The PDK used here is IHP SG13G2 with a modified .lib file: the timing, capacitance and power values were changed, while the .lef, .gds and wire RC files are unchanged. All results below are for the modified .lib, and differ from what the original PDK gives.

<file path="config.mk">
export PLATFORM = ihp-sg13g2
export DESIGN_NAME = decode_stage
export DESIGN_NICKNAME = d
export VERILOG_FILES = /design/src/rtl/decode_stage.sv
export SDC_FILE = /design/constraint.sdc
export NUM_CORES = 1
export LEC_CHECK = 0
export BUFFER_PORTS_ARGS = -buffer_cell sg13g2_buf_2
export CORE_MARGIN = 30
export CORE_UTILIZATION = 40
export DETAILED_ROUTE_END_ITERATION = 6
export HOLD_SLACK_MARGIN = 0.03
export LIB_FILES = /design/modified/sg13g2_stdcell_typ_1p20V_25C.lib
export PLACE_DENSITY = 0.72
export RECOVER_POWER = 100
export SYNTH_ARGS = -nofsm -noshare
export SYNTH_HDL_FRONTEND = slang
export SYNTH_SLANG_ARGS = --single-unit
</file>
<file path="constraint.sdc">
create_clock -name clk -period 1.8 [get_ports clk]
set_input_delay 0.18 -clock clk [delete_from_list [all_inputs] [get_ports clk]]
set_output_delay 0.18 -clock clk [all_outputs]
set_load 0.02 [all_outputs]
</file>
<file path="src/rtl/decode_stage.sv">
// Registered, handshaked instruction decoder between fetch and execute.
// One instruction per valid/ready transfer; control word appears one cycle after accept.
// Inserts issue bubbles after loads, latches FIN as a sticky halt, and flags illegal encodings.
module decode_stage #(
  parameter int unsigned IW       = 9,
  parameter int unsigned LD_STALL = 1
) (
  input  logic          clk,
  input  logic          rst_n,
  input  logic          in_valid,
  output logic          in_ready,
  input  logic [IW-1:0] instr,
  input  logic          cc_i,
  output logic          out_valid,
  input  logic          out_ready,
  output logic [3:0]    alu_op,
  output logic          alu_opnd_sel,
  output logic [IW-7:0] opnd,
  output logic          rel_jump,
  output logic          rf_waddr_sel,
  output logic          rf_wval_sel,
  output logic          rf_reset_acc,
  output logic          rf_write_en,
  output logic          dm_write_en,
  output logic          done,
  output logic          sys_reset,
  output logic          illegal
);

  localparam int unsigned SCW = 4;

  localparam logic [3:0] ALU_PASS_ACC = 4'd0;
  localparam logic [3:0] ALU_PASS_VAL = 4'd1;
  localparam logic [3:0] ALU_DIST     = 4'd7;
  localparam logic [3:0] ALU_MIN      = 4'd8;
  localparam logic [3:0] ALU_UNK      = 4'd15;

  logic [2:0]     op;
  logic [2:0]     sub;
  logic [SCW-1:0] stall_cnt;
  logic           accept;

  logic [3:0] d_alu_op;
  logic       d_opnd_sel;
  logic       d_rel_jump;
  logic       d_waddr_sel;
  logic       d_wval_sel;
  logic       d_reset_acc;
  logic       d_write_en;
  logic       d_dm_write_en;
  logic       d_sys_reset;
  logic       d_illegal;
  logic       d_fin;
  logic       d_ld;

  assign op     = instr[IW-1:IW-3];
  assign sub    = instr[IW-4:IW-6];
  assign in_ready = !done && (stall_cnt == SCW'(0)) && (!out_valid || out_ready);
  assign accept = in_valid && in_ready;

  // Combinational decode of the instruction currently offered by fetch.
  always_comb begin
    d_alu_op      = ALU_PASS_ACC;
    d_opnd_sel    = 1'b0;
    d_rel_jump    = 1'b0;
    d_waddr_sel   = 1'b0;
    d_wval_sel    = 1'b0;
    d_reset_acc   = 1'b0;
    d_write_en    = 1'b0;
    d_dm_write_en = 1'b0;
    d_sys_reset   = 1'b0;
    d_illegal     = 1'b0;
    d_fin         = 1'b0;
    d_ld          = 1'b0;
    case (op)
      3'b000: begin
        d_opnd_sel = 1'b1;
        case (sub)
          3'b000: begin
            d_alu_op    = ALU_PASS_ACC;
            d_waddr_sel = 1'b1;
            d_write_en  = 1'b1;
            d_reset_acc = 1'b1;
          end
          3'b010: begin
            d_alu_op      = ALU_PASS_VAL;
            d_dm_write_en = 1'b1;
          end
          3'b011: begin
            d_alu_op   = ALU_PASS_VAL;
            d_wval_sel = 1'b1;
            d_write_en = 1'b1;
            d_ld       = 1'b1;
          end
          3'b100: begin
            d_alu_op   = ALU_DIST;
            d_write_en = 1'b1;
          end
          3'b101: begin
            d_alu_op   = ALU_MIN;
            d_write_en = 1'b1;
          end
          default: d_illegal = 1'b1;
        endcase
      end
      3'b001, 3'b010, 3'b011, 3'b100, 3'b101: begin
        // ADD..RSHFT map onto alu codes 2..6
        d_alu_op   = 4'(op) + 4'd1;
        d_write_en = 1'b1;
        d_opnd_sel = (sub == 3'b111);
      end
      3'b110: begin
        d_alu_op   = ALU_PASS_VAL;
        d_rel_jump = instr[IW-4] ? 1'b1 : cc_i;
      end
      default: begin
        case (sub)
          3'b000:  d_fin       = 1'b1;
          3'b001:  d_sys_reset = 1'b1;
          default: d_illegal   = 1'b1;
        endcase
      end
    endcase
    // Illegal encodings issue a harmless word rather than undefined control
    if (d_illegal) begin
      d_alu_op      = ALU_UNK;
      d_opnd_sel    = 1'b0;
      d_rel_jump    = 1'b0;
      d_waddr_sel   = 1'b0;
      d_wval_sel    = 1'b0;
      d_reset_acc   = 1'b0;
      d_write_en    = 1'b0;
      d_dm_write_en = 1'b0;
      d_sys_reset   = 1'b0;
    end
  end

  // Output register: load on accept, drop valid once consumed, hold under backpressure.
  always_ff @(posedge clk or negedge rst_n) begin
    if (!rst_n) begin
      out_valid    <= 1'b0;
      alu_op       <= ALU_PASS_ACC;
      alu_opnd_sel <= 1'b0;
      opnd         <= '0;
      rel_jump     <= 1'b0;
      rf_waddr_sel <= 1'b0;
      rf_wval_sel  <= 1'b0;
      rf_reset_acc <= 1'b0;
      rf_write_en  <= 1'b0;
      dm_write_en  <= 1'b0;
      sys_reset    <= 1'b0;
    end else if (accept) begin
      out_valid    <= 1'b1;
      alu_op       <= d_alu_op;
      alu_opnd_sel <= d_opnd_sel;
      opnd         <= instr[IW-7:0];
      rel_jump     <= d_rel_jump;
      rf_waddr_sel <= d_waddr_sel;
      rf_wval_sel  <= d_wval_sel;
      rf_reset_acc <= d_reset_acc;
      rf_write_en  <= d_write_en;
      dm_write_en  <= d_dm_write_en;
      sys_reset    <= d_sys_reset;
    end else if (out_ready) begin
      out_valid <= 1'b0;
    end
  end

  // Sticky halt and illegal flags; only rst_n clears them.
  always_ff @(posedge clk or negedge rst_n) begin
    if (!rst_n) begin
      done    <= 1'b0;
      illegal <= 1'b0;
    end else begin
      if (accept && d_fin)     done    <= 1'b1;
      if (accept && d_illegal) illegal <= 1'b1;
    end
  end

  // Load-use bubble counter, free-running regardless of execute backpressure.
  always_ff @(posedge clk or negedge rst_n) begin
    if (!rst_n) begin
      stall_cnt <= '0;
    end else if (accept && d_ld) begin
      stall_cnt <= SCW'(LD_STALL);
    end else if (stall_cnt != SCW'(0)) begin
      stall_cnt <= stall_cnt - SCW'(1);
    end
  end

endmodule
</file>
<file path="ihp-sg13g2_excerpts/config.mk">
# From ihp-sg13g2/config.mk (excerpt)
# The design's config.mk overrides what is set with ?=.
export DONT_USE_CELLS += \
sg13g2_lgcp_1 \
sg13g2_sighold \
sg13g2_slgcp_1 \
sg13g2_dfrbp_2
export MIN_ROUTING_LAYER    ?= Metal2
export MAX_ROUTING_LAYER    ?= Metal5
</file>
<file path="ihp-sg13g2_excerpts/tech.lef">
# From ihp-sg13g2/lef/sg13g2_tech.lef (excerpt)
LAYER Metal1
  TYPE ROUTING ;
  DIRECTION HORIZONTAL ;
  PITCH 0.42 ;
  WIDTH 0.16 ;
END Metal1
LAYER Metal2
  TYPE ROUTING ;
  DIRECTION VERTICAL ;
  PITCH 0.48 ;
  WIDTH 0.20 ;
END Metal2
LAYER Metal3
  TYPE ROUTING ;
  DIRECTION HORIZONTAL ;
  PITCH 0.42 ;
  WIDTH 0.20 ;
END Metal3
LAYER Metal4
  TYPE ROUTING ;
  DIRECTION VERTICAL ;
  PITCH 0.48 ;
  WIDTH 0.20 ;
END Metal4
LAYER Metal5
  TYPE ROUTING ;
  DIRECTION HORIZONTAL ;
  PITCH 0.42 ;
  WIDTH 0.20 ;
END Metal5
# From ihp-sg13g2/lef/sg13g2_stdcell.lef (excerpt)
SITE CoreSite
  CLASS CORE ;
  SIZE 0.48 BY 3.78 ;
END CoreSite
</file>
<file path="ihp-sg13g2_excerpts/setRC.tcl">
# From ihp-sg13g2/setRC.tcl (excerpt)
# Resistance in kohm and capacitance in pF, per um of wire. Final timing uses extracted values instead.
set_layer_rc -layer Metal2 -resistance 2.53519E-03 -capacitance 1.69121E-04
set_layer_rc -layer Metal3 -resistance 1.54329E-03 -capacitance 1.82832E-04
set_layer_rc -layer Metal4 -resistance 6.31424E-04 -capacitance 1.66454E-04
set_layer_rc -layer Metal5 -resistance 6.84051E-04 -capacitance 8.57431E-05
set_wire_rc -signal -resistance 2.07259E-03 -capacitance 1.73072E-04
set_wire_rc -clock -resistance 2.48603E-03 -capacitance 1.44812E-04
</file>
<file path="ihp-sg13g2_excerpts/modified/cells.lib">
/* Modified .lib (not the original IHP SG13G2 values) */
/* An excerpt, not the whole library; the values are the modified ones that the flow read. Cells:
   for some kinds of gate, the type with the most instances after synthesis of the first run. Some
   cells of the worst setup path after layout of the first run are included. Delay tables are given
   for some arcs of that path, cut to the rows and columns near its slews and loads. Of an arc's
   conditions, only those that set its delay on the path are kept. Further tables are examples, with
   their first few index points only. Other cells, attributes and tables are omitted. */
/* /design/modified/sg13g2_stdcell_typ_1p20V_25C.lib (modified) */
library (sg13g2_stdcell_typ_1p20V_25C) {
  delay_model : table_lookup;
  capacitive_load_unit (1,pf);
  leakage_power_unit : "1pW";
  time_unit : "1ns";
  voltage_unit : "1V";
  input_threshold_pct_fall : 50;
  input_threshold_pct_rise : 50;
  nom_voltage : 1.2;
  output_threshold_pct_fall : 50;
  output_threshold_pct_rise : 50;
  slew_lower_threshold_pct_fall : 20;
  slew_lower_threshold_pct_rise : 20;
  slew_upper_threshold_pct_fall : 80;
  slew_upper_threshold_pct_rise : 80;
  power_lut_template (POWER_7x7ds1) {
    variable_1 : input_transition_time;
    variable_2 : total_output_net_capacitance;
  }
  lu_table_template (TIMING_DELAY_7x7ds1) {
    variable_1 : input_net_transition;
    variable_2 : total_output_net_capacitance;
  }
  power_lut_template (passive_POWER_7x1ds1) {
    variable_1 : input_transition_time;
  }
  cell (sg13g2_a21oi_1) {
    area : 9.072;
    cell_leakage_power : 136.228;
    pin (Y) {
      direction : "output";
      function : "!((A1*A2)+B1)";
      timing () {
        related_pin : "B1";
        timing_sense : negative_unate;
        timing_type : combinational;
        when : "(A1 * !A2)";
        cell_fall (TIMING_DELAY_7x7ds1) {
          index_1 ("0.174, 0.3294, 0.6408");
          index_2 ("0.001, 0.0234");
          values ( \
            "0.073448, 0.204625", \
            "0.093144, 0.272918", \
            "0.119193, 0.373044" \
          );
        }
      }
    }
    pin (A1) {
      direction : "input";
      capacitance : 0.00388796;
      rise_capacitance : 0.00385184;
      fall_capacitance : 0.00392408;
    }
    pin (A2) {
      direction : "input";
      capacitance : 0.00393384;
      rise_capacitance : 0.00399361;
      fall_capacitance : 0.00387408;
    }
    pin (B1) {
      direction : "input";
      capacitance : 0.00371299;
      rise_capacitance : 0.00380395;
      fall_capacitance : 0.00362205;
    }
  }
  cell (sg13g2_and2_1) {
    area : 9.072;
    cell_leakage_power : 174.765;
    pin (X) {
      direction : "output";
      function : "(A*B)";
      timing () {
        related_pin : "A";
        timing_sense : positive_unate;
        timing_type : combinational;
        cell_rise (TIMING_DELAY_7x7ds1) {
          index_1 ("0.0186, 0.0966, 0.174");
          index_2 ("0.001, 0.0234");
          values ( \
            "0.0636456, 0.129679", \
            "0.0945477, 0.161515", \
            "0.114827, 0.182587" \
          );
        }
      }
    }
    pin (A) {
      direction : "input";
      capacitance : 0.00350873;
      rise_capacitance : 0.00351123;
      fall_capacitance : 0.00350622;
    }
    pin (B) {
      direction : "input";
      capacitance : 0.00349985;
      rise_capacitance : 0.00357351;
      fall_capacitance : 0.00342618;
    }
  }
  cell (sg13g2_buf_2) {
    area : 9.072;
    cell_leakage_power : 344.935;
    pin (X) {
      direction : "output";
      function : "A";
    }
    pin (A) {
      direction : "input";
      capacitance : 0.00277642;
      rise_capacitance : 0.00282278;
      fall_capacitance : 0.00273005;
    }
  }
  cell (sg13g2_buf_4) {
    area : 14.5152;
    pin (X) {
      direction : "output";
      function : "A";
      timing () {
        related_pin : "A";
        timing_sense : positive_unate;
        timing_type : combinational;
        cell_fall (TIMING_DELAY_7x7ds1) {
          index_1 ("0.0186, 0.0966, 0.174");
          index_2 ("0.001, 0.0936");
          values ( \
            "0.0711868, 0.144376", \
            "0.113823, 0.188163", \
            "0.141958, 0.218676" \
          );
        }
      }
    }
    pin (A) {
      direction : "input";
      capacitance : 0.00392428;
      rise_capacitance : 0.00409075;
      fall_capacitance : 0.00375782;
    }
  }
  cell (sg13g2_dfrbpq_1) {
    area : 48.9888;
    cell_leakage_power : 770.879;
    pin (Q) {
      direction : "output";
      function : "IQ";
      timing () {
        related_pin : "CLK";
        timing_sense : non_unate;
        timing_type : rising_edge;
        cell_fall (TIMING_DELAY_7x7ds1) {
          index_1 ("0.0186, 0.0966, 0.174");
          index_2 ("0.001, 0.0234");
          values ( \
            "0.248399, 0.33668", \
            "0.308949, 0.397433", \
            "0.349655, 0.438092" \
          );
        }
      }
    }
    pin (CLK) {
      direction : "input";
      capacitance : 0.00379446;
      rise_capacitance : 0.00406801;
      fall_capacitance : 0.00347532;
      internal_power () {
        rise_power (passive_POWER_7x1ds1) {
          index_1 ("0.0186, 0.0966");
          values ( \
            "0.0102735, 0.00991427" \
          );
        }
      }
    }
    pin (D) {
      direction : "input";
      capacitance : 0.00194488;
      rise_capacitance : 0.00193106;
      fall_capacitance : 0.00195872;
    }
    pin (RESET_B) {
      direction : "input";
      capacitance : 0.00696872;
      rise_capacitance : 0.00698233;
      fall_capacitance : 0.00695738;
    }
    ff (IQ,IQN) {
      clear : "RESET_B'";
      clocked_on : "CLK";
      next_state : "D";
    }
  }
  cell (sg13g2_inv_1) {
    area : 5.4432;
    cell_leakage_power : 88.2045;
    pin (Y) {
      direction : "output";
      function : "!(A)";
      timing () {
        related_pin : "A";
        timing_sense : negative_unate;
        timing_type : combinational;
        cell_rise (TIMING_DELAY_7x7ds1) {
          index_1 ("0.0186, 0.0966");
          index_2 ("0.001, 0.0234");
          values ( \
            "0.0191252, 0.0789541", \
            "0.0370451, 0.118462" \
          );
        }
      }
    }
    pin (A) {
      direction : "input";
      capacitance : 0.00298215;
      rise_capacitance : 0.00303597;
      fall_capacitance : 0.00292834;
    }
  }
  cell (sg13g2_mux2_1) {
    area : 18.144;
    cell_leakage_power : 317.777;
    pin (X) {
      direction : "output";
      function : "(!S*A0)+(S*A1)";
      timing () {
        related_pin : "A0";
        timing_sense : positive_unate;
        timing_type : combinational;
        cell_rise (TIMING_DELAY_7x7ds1) {
          index_1 ("0.0186, 0.0966");
          index_2 ("0.001, 0.0234, 0.039");
          values ( \
            "0.099536, 0.188509, 0.244435", \
            "0.144279, 0.233672, 0.289719" \
          );
        }
      }
      internal_power () {
        related_pin : "S";
        rise_power (POWER_7x7ds1) {
          index_1 ("0.0186, 0.0966");
          index_2 ("0.001, 0.0234, 0.039");
          values ( \
            "0.00880447, 0.00917365, 0.00920032", \
            "0.00871587, 0.00906633, 0.00912298" \
          );
        }
      }
    }
    pin (A0) {
      direction : "input";
      capacitance : 0.00269713;
      rise_capacitance : 0.00273832;
      fall_capacitance : 0.00265594;
    }
    pin (A1) {
      direction : "input";
      capacitance : 0.00279807;
      rise_capacitance : 0.00283909;
      fall_capacitance : 0.00275705;
    }
    pin (S) {
      direction : "input";
      capacitance : 0.0048988;
      rise_capacitance : 0.00494369;
      fall_capacitance : 0.00485391;
    }
  }
  cell (sg13g2_nand2_1) {
    area : 7.2576;
    cell_leakage_power : 124.306;
    pin (Y) {
      direction : "output";
      function : "!(A*B)";
    }
    pin (A) {
      direction : "input";
      capacitance : 0.00279935;
      rise_capacitance : 0.00283981;
      fall_capacitance : 0.00275889;
    }
    pin (B) {
      direction : "input";
      capacitance : 0.00288878;
      rise_capacitance : 0.00300315;
      fall_capacitance : 0.00277439;
    }
  }
  cell (sg13g2_nand3_1) {
    area : 9.072;
    pin (Y) {
      direction : "output";
      function : "!(A*B*C)";
      timing () {
        related_pin : "B";
        timing_sense : negative_unate;
        timing_type : combinational;
        cell_fall (TIMING_DELAY_7x7ds1) {
          index_1 ("0.0966, 0.174");
          index_2 ("0.001, 0.0234, 0.039");
          values ( \
            "0.101505, 0.285523, 0.405165", \
            "0.123439, 0.325902, 0.447633" \
          );
        }
      }
    }
    pin (A) {
      direction : "input";
      capacitance : 0.00279338;
      rise_capacitance : 0.00282827;
      fall_capacitance : 0.00275849;
    }
    pin (B) {
      direction : "input";
      capacitance : 0.00291921;
      rise_capacitance : 0.00302146;
      fall_capacitance : 0.00281695;
    }
    pin (C) {
      direction : "input";
      capacitance : 0.00288979;
      rise_capacitance : 0.00300724;
      fall_capacitance : 0.00277235;
    }
  }
  cell (sg13g2_nor2b_1) {
    area : 9.072;
    cell_leakage_power : 310.014;
    pin (Y) {
      direction : "output";
      function : "!(A+!B_N)";
    }
    pin (A) {
      direction : "input";
      capacitance : 0.00350818;
      rise_capacitance : 0.00359686;
      fall_capacitance : 0.0034195;
    }
    pin (B_N) {
      direction : "input";
      capacitance : 0.00271912;
      rise_capacitance : 0.00275536;
      fall_capacitance : 0.00268289;
    }
  }
  cell (sg13g2_nor2b_2) {
    area : 12.7008;
    pin (Y) {
      direction : "output";
      function : "!(A+!B_N)";
      timing () {
        related_pin : "B_N";
        timing_sense : positive_unate;
        timing_type : combinational;
        cell_rise (TIMING_DELAY_7x7ds1) {
          index_1 ("0.0966, 0.174");
          index_2 ("0.001, 0.0468, 0.078");
          values ( \
            "0.169047, 0.365584, 0.496204", \
            "0.205654, 0.403341, 0.53391" \
          );
        }
      }
    }
    pin (A) {
      direction : "input";
      capacitance : 0.00680598;
      rise_capacitance : 0.00699358;
      fall_capacitance : 0.0066184;
    }
    pin (B_N) {
      direction : "input";
      capacitance : 0.00321656;
      rise_capacitance : 0.00327002;
      fall_capacitance : 0.0031631;
    }
  }
  cell (sg13g2_nor4_1) {
    area : 10.8864;
    pin (Y) {
      direction : "output";
      function : "!(A+B+C+D)";
      timing () {
        related_pin : "A";
        timing_sense : negative_unate;
        timing_type : combinational;
        cell_rise (TIMING_DELAY_7x7ds1) {
          index_1 ("0.0186, 0.0966");
          index_2 ("0.001, 0.0234, 0.039");
          values ( \
            "0.168012, 0.554773, 0.820656", \
            "0.204683, 0.592576, 0.859132" \
          );
        }
      }
    }
    pin (A) {
      direction : "input";
      capacitance : 0.0035841;
      rise_capacitance : 0.00354288;
      fall_capacitance : 0.00362531;
    }
    pin (B) {
      direction : "input";
      capacitance : 0.0036036;
      rise_capacitance : 0.00359264;
      fall_capacitance : 0.00361454;
    }
    pin (C) {
      direction : "input";
      capacitance : 0.0035668;
      rise_capacitance : 0.0035834;
      fall_capacitance : 0.00355018;
    }
    pin (D) {
      direction : "input";
      capacitance : 0.00339911;
      rise_capacitance : 0.00350935;
      fall_capacitance : 0.00328888;
    }
  }
  cell (sg13g2_o21ai_1) {
    area : 9.072;
    cell_leakage_power : 290.006;
    pin (Y) {
      direction : "output";
      function : "!((A1+A2)*B1)";
      timing () {
        related_pin : "A1";
        timing_sense : negative_unate;
        timing_type : combinational;
        cell_rise (TIMING_DELAY_7x7ds1) {
          index_1 ("0.0186, 0.0966");
          index_2 ("0.001, 0.0234, 0.039");
          values ( \
            "0.0614942, 0.205737, 0.304505", \
            "0.0877204, 0.235549, 0.334578" \
          );
        }
      }
      internal_power () {
        related_pin : "B1";
        rise_power (POWER_7x7ds1) {
          index_1 ("0.0186, 0.0966");
          index_2 ("0.001, 0.0234, 0.039");
          values ( \
            "0.00170888, 0.00222709, 0.0022194", \
            "0.00155412, 0.00198893, 0.00202825" \
          );
        }
      }
    }
    pin (A1) {
      direction : "input";
      capacitance : 0.00472017;
      rise_capacitance : 0.00484985;
      fall_capacitance : 0.00459049;
    }
    pin (A2) {
      direction : "input";
      capacitance : 0.00467684;
      rise_capacitance : 0.00493856;
      fall_capacitance : 0.00441512;
    }
    pin (B1) {
      direction : "input";
      capacitance : 0.00449348;
      rise_capacitance : 0.00461947;
      fall_capacitance : 0.0043675;
    }
  }
  cell (sg13g2_or2_1) {
    area : 9.072;
    cell_leakage_power : 242.428;
    pin (X) {
      direction : "output";
      function : "(A+B)";
      timing () {
        related_pin : "A";
        timing_sense : positive_unate;
        timing_type : combinational;
        cell_rise (TIMING_DELAY_7x7ds1) {
          index_1 ("0.0186, 0.0966, 0.174");
          index_2 ("0.001, 0.0234, 0.039");
          values ( \
            "0.049039, 0.106437, 0.144223", \
            "0.0813714, 0.139224, 0.177057", \
            "0.102222, 0.160832, 0.198629" \
          );
        }
      }
    }
    pin (A) {
      direction : "input";
      capacitance : 0.00362906;
      rise_capacitance : 0.00361517;
      fall_capacitance : 0.00364294;
    }
    pin (B) {
      direction : "input";
      capacitance : 0.00337677;
      rise_capacitance : 0.00345297;
      fall_capacitance : 0.00330055;
    }
  }
  cell (sg13g2_xnor2_1) {
    area : 14.5152;
    cell_leakage_power : 229.825;
    pin (Y) {
      direction : "output";
      function : "!(A^B)";
      timing () {
        related_pin : "A";
        timing_sense : non_unate;
        timing_type : combinational;
        cell_rise (TIMING_DELAY_7x7ds1) {
          index_1 ("0.0186, 0.0966");
          index_2 ("0.001, 0.0234, 0.039");
          values ( \
            "0.0500444, 0.171502, 0.254239", \
            "0.0753828, 0.201096, 0.284169" \
          );
        }
      }
    }
    pin (A) {
      direction : "input";
      capacitance : 0.00781429;
      rise_capacitance : 0.00786042;
      fall_capacitance : 0.00776815;
    }
    pin (B) {
      direction : "input";
      capacitance : 0.00707275;
      rise_capacitance : 0.00710236;
      fall_capacitance : 0.00704314;
    }
  }
}
</file>
(results with the modified .lib)
# Cells and area after synthesis of the first run, for the excerpt's cell types

Cells by type:

| cell             | count | total area (um^2) |
|---|---|---|
| dfrbpq_1         | 21    | 1,028.8 |
| o21ai_1          | 10    | 90.7 |
| nand2_1          | 10    | 72.6 |
| a21oi_1          | 7     | 63.5 |
| nor2b_1          | 7     | 63.5 |
| mux2_1           | 6     | 108.9 |
| inv_1            | 6     | 32.7 |
| buf_2            | 4     | 36.3 |
| nand3_1          | 4     | 36.3 |
| or2_1            | 3     | 27.2 |
| nor4_1           | 2     | 21.8 |
| and2_1           | 2     | 18.1 |
| buf_4            | 1     | 14.5 |
| xnor2_1          | 1     | 14.5 |
| nor2b_2          | 1     | 12.7 |
| other types (11) | 30    | 337.5 |
| total            | 115   | 1,979.5 |

# Cell delays on the worst setup path of the routed design of the first run

Loads are pin plus wire capacitance. Wire resistance can move a delay away from a plain table lookup.

Path type: reg2reg
Launch clock arrival: 0.2293 ns

Arc by arc:

| cell     | pins     | transitions  | wire delay to the input (ns) | slew at the input (ns) | fanout | output load (pF) | arc delay (ns) |
|---|---|---|---|---|---|---|---|
| dfrbpq_1 | CLK to Q | rise to fall | 0.0000                       | 0.0582                 | 4      | 0.0213           | 0.3593 |
| nor3_2   | A to Y   | fall to rise | 0.0001                       | 0.1176                 | 2      | 0.0103           | 0.2048 |
| nor2b_2  | B_N to Y | rise to rise | 0.0001                       | 0.1561                 | 3      | 0.0124           | 0.2462 |
| nand3_1  | B to Y   | rise to fall | 0.0001                       | 0.1134                 | 2      | 0.0078           | 0.1632 |
| buf_4    | A to X   | fall to fall | 0.0001                       | 0.1213                 | 8      | 0.0470           | 0.1596 |
| nor4_1   | A to Y   | fall to rise | 0.0008                       | 0.0589                 | 1      | 0.0060           | 0.2732 |
| a21oi_1  | B1 to Y  | rise to fall | 0.0001                       | 0.2368                 | 1      | 0.0026           | 0.0922 |

Arrival: 1.7290 ns
Required time: 1.8248 ns
Path slack: 0.0958 ns

(results with the modified .lib)
==> results.yml, run 1 <==
final_layout:
  n_antenna_cell: 0
  area_delta_synth_final_pct: 19.8
  drive_gt1_share_pct: 16.8
  nets: 174
synthesis:
  synth_ff_type: "dfrbpq_1"
  syn_area_um2: 1980
  synth.area.top_cells: "dfrbpq_1 52%, mux2_1 5.5%, o21ai_1 4.6%"
  syn-num-nets: 129
  synth_cell_types: 26
  synth_top_area_share_pct: 52.0
  yosys_warnings: 1
  syn_inst: 115
  yosys.area.top_type: "dfrbpq_1"
  postSynthAreaPerCell_um2: 17.2
  netlist_top_cells_count: "21 x dfrbpq_1, 10 x nand2_1, 10 x o21ai_1"
  ys_seq_elements: 21
  synth.most_common_cell: "dfrbpq_1"
  ys_seq_area_share_pct: 52.0
pwr:
  p_int_mw: 1.10
  finalPower_mw: 1.56
  swShare_pct: 29.5
  p_switching_uw: 460
  p_leak_nw: 214
  ir_drop_v: 0.00621
  p_per_area_nw_per_um2: 658
  pwr-share-comb_pct: 28.6
  p_clk_share_pct: 17.5
  seqPwrFrac_pct: 53.9
global_routing:
  grt_usage_pct: 3.42
  grt-ovfl-total: 0
  antenna_found_initial: 0
  grt_pass1_vias: 958
  grt_start_max_net_pins: 9
  grt_pass1_wl_mm: 6.36
timing:
  max_freq_ghz: 0.587
  final-max-slew-violation-count: 0
  worst_slew_pin_slew_ps: 371
  max_slew_margin_pct: 85.2
  setup_slack_ps: 95.8
  fin_tns_setup_ps: 0
  drv_fanout: 0
  setup_viol: 0
  period_needed_ps: 1700
  skew_ps: 5.23
  finalHoldViolations: 0
  whs_ps: 207
  finalCritPeriodShare_pct: 94.7
detailed_routing:
  wl_per_cell_um: 26.3
  wirelength_mm: 4.24
  vias_per_cell: 5.84
  drtPass1Iterations: 4
  wl_metal3_mm: 1.78
  wl_metal2_mm: 2.25
  drc: 0
  ant_nets: 0
  wl_metal4_um: 204
  first_iter_violations: 94
  via_count: 940
clock_network:
  ctsHoldBuffers: 0
  numCtsBuffers: 5
  cts_htree_levels: 2
  cts.clk_slew.worst_paths_ps: 60
  cts_tree: "built"
  root_buffer: "buf_4"
  cts_buffer_depth: 2
  clk_latency_ps: 230
  cts.sinks: 21
floorplan:
  placeableCoreArea_um2: 4770
  die-width_um: 130
  io_pins: 33
  die_area_um2: 17000
  rows: 18
  tapCellCount: 0
  start_util_pct: 41.5
  die_height_um: 130
worst_setup_path:
  critPathKind: "register to register"
  cp.arrival_ps: 1730
  cp_slowest_stage_delay_ps: 360
  critPathLaunchType: "register"
  crit_family: "simple AND/OR/NAND/NOR gates"
  crit_path_cell_trace: "nor3_2, nor2b_2, nand3_1, buf_4, nor4_1, a21oi_1"
  critPathBufInv: 1
  worstSetupEndpointType: "register"
  crit_required_ps: 1820
  worstPathMaxFanout: 8
  cp_slowest_cell: "dfrbpq_1"
min_path:
  hp-class: "input pin to register"
placement:
  portBuffers: 32
  gp_congestion: 0.509
  place_ws_ps: 44.9
  place_hpwl_mm: 3.45
outcome:
  status: "completed"
flow_run:
  drv_cap: 0
[metrics by stage]
stage          utilization, %  cell area (um2)  std cells
2_1_floorplan               -             1980        115
3_3_place_gp             47.5             2260        150
3_5_place_dp             47.5             2260        150
4_1_cts                  49.9             2380        158
5_1_grt                  49.7             2370        161
6_report                 49.7             2370        161
[cells by family (layout without fill, tap and decap cells)]
family	after synthesis	in the layout	synth area share [%]
XOR/XNOR	1	1	0.733
multiplexers	6	6	5.50
flip-flops	21	21	52.0
AO/OA/AOI/OAI	22	22	11.1
buffers and inverters	15	61	6.51
AND/OR/NAND/NOR	50	50	24.2
[repair_timing]
| item | in CTS | in global routing |
|---|---|---|
| endpoints found under the setup margin | 0 | 11 |
| setup buffers | 0 | 3 |
| gates resized for setup | 0 | 1 |
[cells in the final DEF (no fill, tap or decap), types with 2 or more instances in the layout]
cell type,instances
a21o_1,4
a21oi_1,7
and2_1,2
buf_1,33
buf_2,13
buf_4,9
dfrbpq_1,21
inv_1,6
mux2_1,6
nand2_1,10
nand2b_1,5
nand3_1,4
nand4_1,2
nor2_1,7
nor2b_1,7
nor3_1,2
nor3_2,2
nor4_1,2
nor4_2,2
o21ai_1,10
or2_1,3
[registers in the layout, indices dropped and copies added, names as in the netlist]
signal	count
alu_op	4
stall_cnt	4
opnd	3
alu_opnd_sel	1
dm_write_en	1
done	1
illegal	1
out_valid	1
rel_jump	1
rf_reset_acc	1
rf_write_en	1
rf_wval_sel	1
sys_reset	1
[layer usage]
metal	track usage [%]	share of wire, %	up-vias
Metal1	-	-	495
Metal3	5.16	42	36
Metal2	8.95	53	409
Metal4	0	4.8	0
Metal5	0	0	-
[path summary, 6_finish.rpt]
path,start,to,slack [ps],cells after the start
max in group asynchronous,rst_n,alu_op[1],930,2
max reg2reg,stall_cnt[0],alu_op[2],100,6
min in group asynchronous,rst_n,alu_opnd_sel,440,1
max,stall_cnt[0],alu_op[2],100,6
min reg2reg,rf_wval_sel,rf_wval_sel,450,2
min,instr[2],opnd[2],210,2
[power by group through the flow]
| stage | clock network, mW | registers [mW] | logic (mW) |
|---|---|---|---|
| 3_5_place_dp | 0 | 0.854 | 0.463 |
| 5_1_grt | 0.299 | 0.853 | 0.493 |
| 2_1_floorplan | 0 | 0.918 | 0.228 |
| 3_3_place_gp | 0 | 0.848 | 0.458 |
| 6_report | 0.273 | 0.841 | 0.447 |
| 4_1_cts | 0.281 | 0.845 | 0.464 |
[final cells by class]
type | instances | area [um2]
Timing Repair Buffer | 47 | 372
Fill cell | 291 | 2400
Sequential cell | 21 | 1030
Multi-Input combinational cell | 79 | 822
Clock buffer | 8 | 116
Inverter | 6 | 32.7
Note: power is estimated with default switching activity, not from simulation.
==> run 2, diff against run 1 <==
--- a/config.mk
+++ b/config.mk
@@ -6,7 +6,6 @@
 export NUM_CORES = 1
 export LEC_CHECK = 0
 export BUFFER_PORTS_ARGS = -buffer_cell sg13g2_buf_2
-export CORE_MARGIN = 30
 export CORE_UTILIZATION = 40
 export DETAILED_ROUTE_END_ITERATION = 6
 export HOLD_SLACK_MARGIN = 0.03
(results with the modified .lib)
==> run 2 against run 1 <==
Effect of this change:
- final cell count is 0.62% higher
- sequential cell count stayed put
- highest routed layer unchanged
- total power is 0.91% lower
- via count is 0.64% lower
- largest power group unchanged
==> results.yml, run 2 (synthesis gave the netlist of run 1 again) <==
global_routing:
  grt_pass1_wl_mm: 5.96
  antenna_found_initial: 0
  grt_start_max_net_pins: 9
  grt-ovfl-total: 0
  grt_usage_pct: 5.01
  grt_pass1_vias: 999
pwr:
  finalPower_mw: 1.55
  p_leak_nw: 213
  ir_drop_v: 0.00261
  p_per_area_nw_per_um2: 650
detailed_routing:
  drc: 0
  vias_per_cell: 5.77
  wirelength_mm: 3.70
  ant_nets: 0
  via_count: 934
  wl_metal2_mm: 2.08
  drtPass1Iterations: 4
  wl_metal3_mm: 1.54
  first_iter_violations: 79
  wl_metal4_um: 78
  wl_per_cell_um: 22.8
clock_network:
  clk_latency_ps: 230
  cts.sinks: 21
  cts_buffer_depth: 2
  cts.clk_slew.worst_paths_ps: 60
  numCtsBuffers: 5
  cts_resized: 0
  cts_tree: "built"
  root_buffer: "buf_4"
  cts_htree_levels: 2
worst_setup_path:
  reg2regPathDepth: 6
  r2r_start: "stall_cnt[0]"
  critPathKind: "register to register"
  critPathLaunch: "stall_cnt[0]"
  critPathLaunchType: "register"
  worstSetupEndpointType: "register"
  cp.arrival_ps: 1720
  crit_required_ps: 1820
  worstPathMaxFanout: 8
final_layout:
  final_cell_mix: "33 x buf_1, 21 x dfrbpq_1, 14 x buf_2"
  final_common_cell: "buf_1"
  drive_gt1_share_pct: 17.3
  n_antenna_cell: 0
  nets: 175
  largestRegisters: "alu_op (4), stall_cnt (4), opnd (3)"
  area_delta_synth_final_pct: 20.3
  fin_cells: 162
flow_run:
  drv_cap: 0
timing:
  max_slew_margin_pct: 83.8
  fin_tns_setup_ps: 0
  finalHoldViolations: 0
  skew_ps: 3.61
  drv_fanout: 0
  period_needed_ps: 1700
  worst_slew_pin_slew_ps: 406
  max_freq_ghz: 0.589
  final-max-slew-violation-count: 0
  finalCritPeriodShare_pct: 94.3
  whs_ps: 204
  setup_viol: 0
placement:
  place_hpwl_mm: 2.98
  placed_cells: 152
  gp_congestion: 0.509
  portBuffers: 32
floorplan:
  io_pins: 33
  die_height_um: 105
  die_area_um2: 11100
  die-width_um: 105
  placeableCoreArea_um2: 4770
  rows: 18
  start_util_pct: 41.5
  tapCellCount: 0
outcome:
  status: "completed"
min_path:
  hold_depth: 2
  hp-class: "input pin to register"
  min_from: "instr[0]"
-- run 2: changes by cell type in the layout (fill, tap and decap cells not counted) --
cell / previous run / this run
buf_2: 13 / 14
-- run 2: layer usage --
layer / up-vias / global-route usage (%) / part of all wire, %
Metal4: 0 / 0 / 2.1
Metal1: 501 / - / -
Metal5: - / 0 / 0
Metal2: 414 / 13.2 / 56
Metal3: 19 / 7.52 / 42
-- run 2: worst max-delay path, stage by stage, from the launching register on --
cell      delay [ps]
dfrbpq_1         360
nor3_2           190
nor2b_2          240
nand3_1          180
buf_4            160
nor4_1           270
a21oi_1           90
-- run 2: cell type report --
class                   instances  area (um2)
flip-flops and latches         21        1030
multi-input cells              79         822
clock buffers                   8         116
inverters                       6        32.7
repair buffers                 48         381
fillers                       293        2390
-- run 2: path summary, 6_finish.rpt --
kind / endpoint / slack, ps
worst max-delay path: alu_op[2] / 100
worst min-delay path: opnd[0] / 200
worst max register to register: alu_op[2] / 100
worst min register to register: rf_write_en / 450
max in group asynchronous: illegal / 1120
min in group asynchronous: rf_wval_sel / 390
-- run 2: metrics by stage --
| step | worst slack (ps) | cell area (um2) | util (%) |
|---|---|---|---|
| 2_1_floorplan | 278 | 1980 | - |
| 6_report | 102 | 2380 | 49.9 |
| 5_1_grt | -20.6 | 2380 | 49.9 |
| 3_3_place_gp | 177 | 2280 | 47.9 |
| 3_5_place_dp | 82.8 | 2280 | 47.9 |
| 4_1_cts | 59.6 | 2400 | 50.3 |
-- run 2: what timing repair did --
item | CTS | global route
hold buffers | 0 | 0
setup endpoints to repair | 0 | 6
setup buffers | 0 | 2
-- run 2: where the power goes --
| part | switching [mW] | internal (mW) |
|---|---|---|
| Sequential | 0.0526 | 0.784 |
| Combinational | 0.266 | 0.173 |
| Clock | 0.128 | 0.143 |
| Total | 0.447 | 1.10 |
==> run 3, diff against run 2 <==
==> constraint.sdc (replaced) <==
create_clock -name clk -period 2.2 [get_ports clk]
set_input_delay 0.22 -clock clk [delete_from_list [all_inputs] [get_ports clk]]
set_output_delay 0.22 -clock clk [all_outputs]
set_load 0.02 [all_outputs]
(results with the modified .lib)
==> run 3 against run 2 <==
Effect of this change:
- critical path type unchanged
- clock-buffer cell count unchanged
- critical path depth up 1
- non-clock buffer count down 3
- register-to-register slack better by 160 ps
- core utilization down 0.72 points
- hold slack worse by 3.5 ps
- first-iteration DRC count up 30%
- combinational power down 21%
- sequential power down 18%
- largest cell class unchanged
- total power down 19%
- die area unchanged
- final area down 1.4%
==> results.yml, run 3 (synthesis gave the netlist of run 1 again) <==
clock_network:
  ctsHoldBuffers: 0
  cts_setup_buffers: 0
  cts_htree_levels: 2
  cts.sinks: 21
  cts_resized: 0
  cts_buffer_depth: 2
  numCtsBuffers: 5
  root_buffer: "buf_4"
  clk_latency_ps: 230
  cts_tree: "built"
  cts.clk_slew.worst_paths_ps: 60
detailed_routing:
  via_count: 909
  first_iter_violations: 103
  wl_metal2_mm: 2.19
  vias_per_cell: 5.72
  wl_metal3_mm: 1.52
  wl_metal4_um: 55
  drtPass1Iterations: 4
  ant_nets: 0
  drc: 0
  wirelength_mm: 3.77
  wl_per_cell_um: 23.7
timing:
  whs_ps: 201
  rsz0062_at_grt: "false"
  fin_tns_setup_ps: 0
  setup_viol: 0
  drv_fanout: 0
  period_needed_ps: 1940
  max_freq_ghz: 0.516
  finalCritPeriodShare_pct: 88.1
  finalHoldViolations: 0
  final-max-slew-violation-count: 0
  skew_ps: 2.88
  worst_slew_pin_slew_ps: 360
  max_slew_margin_pct: 85.6
placement:
  dpl_cell_area_um2: 2270
  gp_congestion: 0.508
  place_hpwl_mm: 3.12
  portBuffers: 32
  placed_cells: 151
min_path:
  holdPathEnd: "rf_reset_acc"
  hp-class: "input pin to register"
  hold_depth: 2
  min_from: "instr[4]"
final_layout:
  fin_cells: 159
  fin_area_um2: 2350
  drive_gt1_share_pct: 15.1
  final_common_cell: "buf_1"
  largestRegisters: "alu_op (4), stall_cnt (4), opnd (3)"
  n_antenna_cell: 0
  nets: 172
  final_cell_mix: "34 x buf_1, 21 x dfrbpq_1, 11 x buf_2"
  area_delta_synth_final_pct: 18.5
floorplan:
  die_height_um: 105
  die-width_um: 105
  tapCellCount: 0
  die_area_um2: 11100
  start_util_pct: 41.5
  io_pins: 33
  placeableCoreArea_um2: 4770
  rows: 18
outcome:
  status: "completed"
worst_setup_path:
  cp.arrival_ps: 1980
  r2r_start: "stall_cnt[0]"
  crit_required_ps: 2240
  reg2regPathDepth: 7
  worstPathMaxFanout: 8
  reg2reg_slack_ps: 260
  critPathLaunchType: "register"
  critPathKind: "register to register"
  reg2reg_to: "alu_op[3]"
  worstSetupEndpointType: "register"
global_routing:
  grt_usage_pct: 5.26
  grt_pass1_vias: 978
  antenna_found_initial: 0
  grt_start_max_net_pins: 9
  grt_pass1_wl_mm: 6.21
  grt-ovfl-total: 0
pwr:
  p_per_area_nw_per_um2: 536
  p_leak_nw: 213
  ir_drop_v: 0.00288
flow_run:
  drv_cap: 0
-- run 3: cell count changes in the layout (fill, tap and decap cells not counted), sizes merged --
cell	change
buf	-3
-- run 3: layout make-up --
cell class | count | area, um2
timing repair buffer | 45 | 347
inverter | 6 | 32.7
sequential | 21 | 1030
fill | 304 | 2420
clock buffer | 8 | 116
multi-input combinational | 79 | 822
-- run 3: worst max-delay path, stage by stage (launching register included) --
cell and delay [ps]:
dfrbpq_1 360, nor3_2 200, nor2b_2 260, nand3_1 140
buf_1 210, buf_1 230, buf_1 170, mux2_1 190
-- run 3: how the worst max path moves through the flow --
stage	startpoint	end	slack [ps]	cells past startpoint
after floorplan	stall_cnt[0]	alu_op[2]	680	6
after global placement	stall_cnt[0]	alu_op[3]	430	7
after detailed placement	stall_cnt[0]	alu_op[3]	350	7
after CTS	stall_cnt[0]	alu_op[3]	320	7
after global routing	stall_cnt[0]	alu_op[2]	90	7
final	stall_cnt[0]	alu_op[3]	260	7
-- run 3: metrics by stage --
stage / util (%) / total power [mW] / worst slack [ps]
after floorplan: - / 0.938 / 678
after global placement: 47.6 / 1.06 / 433
after detailed placement: 47.6 / 1.07 / 352
after CTS: 50.0 / 1.30 / 316
after global routing: 49.2 / 1.33 / 90.7
final: 49.2 / 1.26 / 262
-- run 3: routing by layer --
metal / vias up / share of wire (%) / global-route usage [%]
Metal3: 19 / 40 / 7.32
Metal2: 391 / 58 / 14.7
Metal5: - / 0 / 0
Metal1: 499 / - / -
Metal4: 0 / 1.5 / 0
-- run 3: report_power, final --
group | internal [mW] | total [mW] | switching (mW)
sequential | 0.641 | 0.688 | 0.0470
clock | 0.117 | 0.223 | 0.106
combinational | 0.129 | 0.346 | 0.217
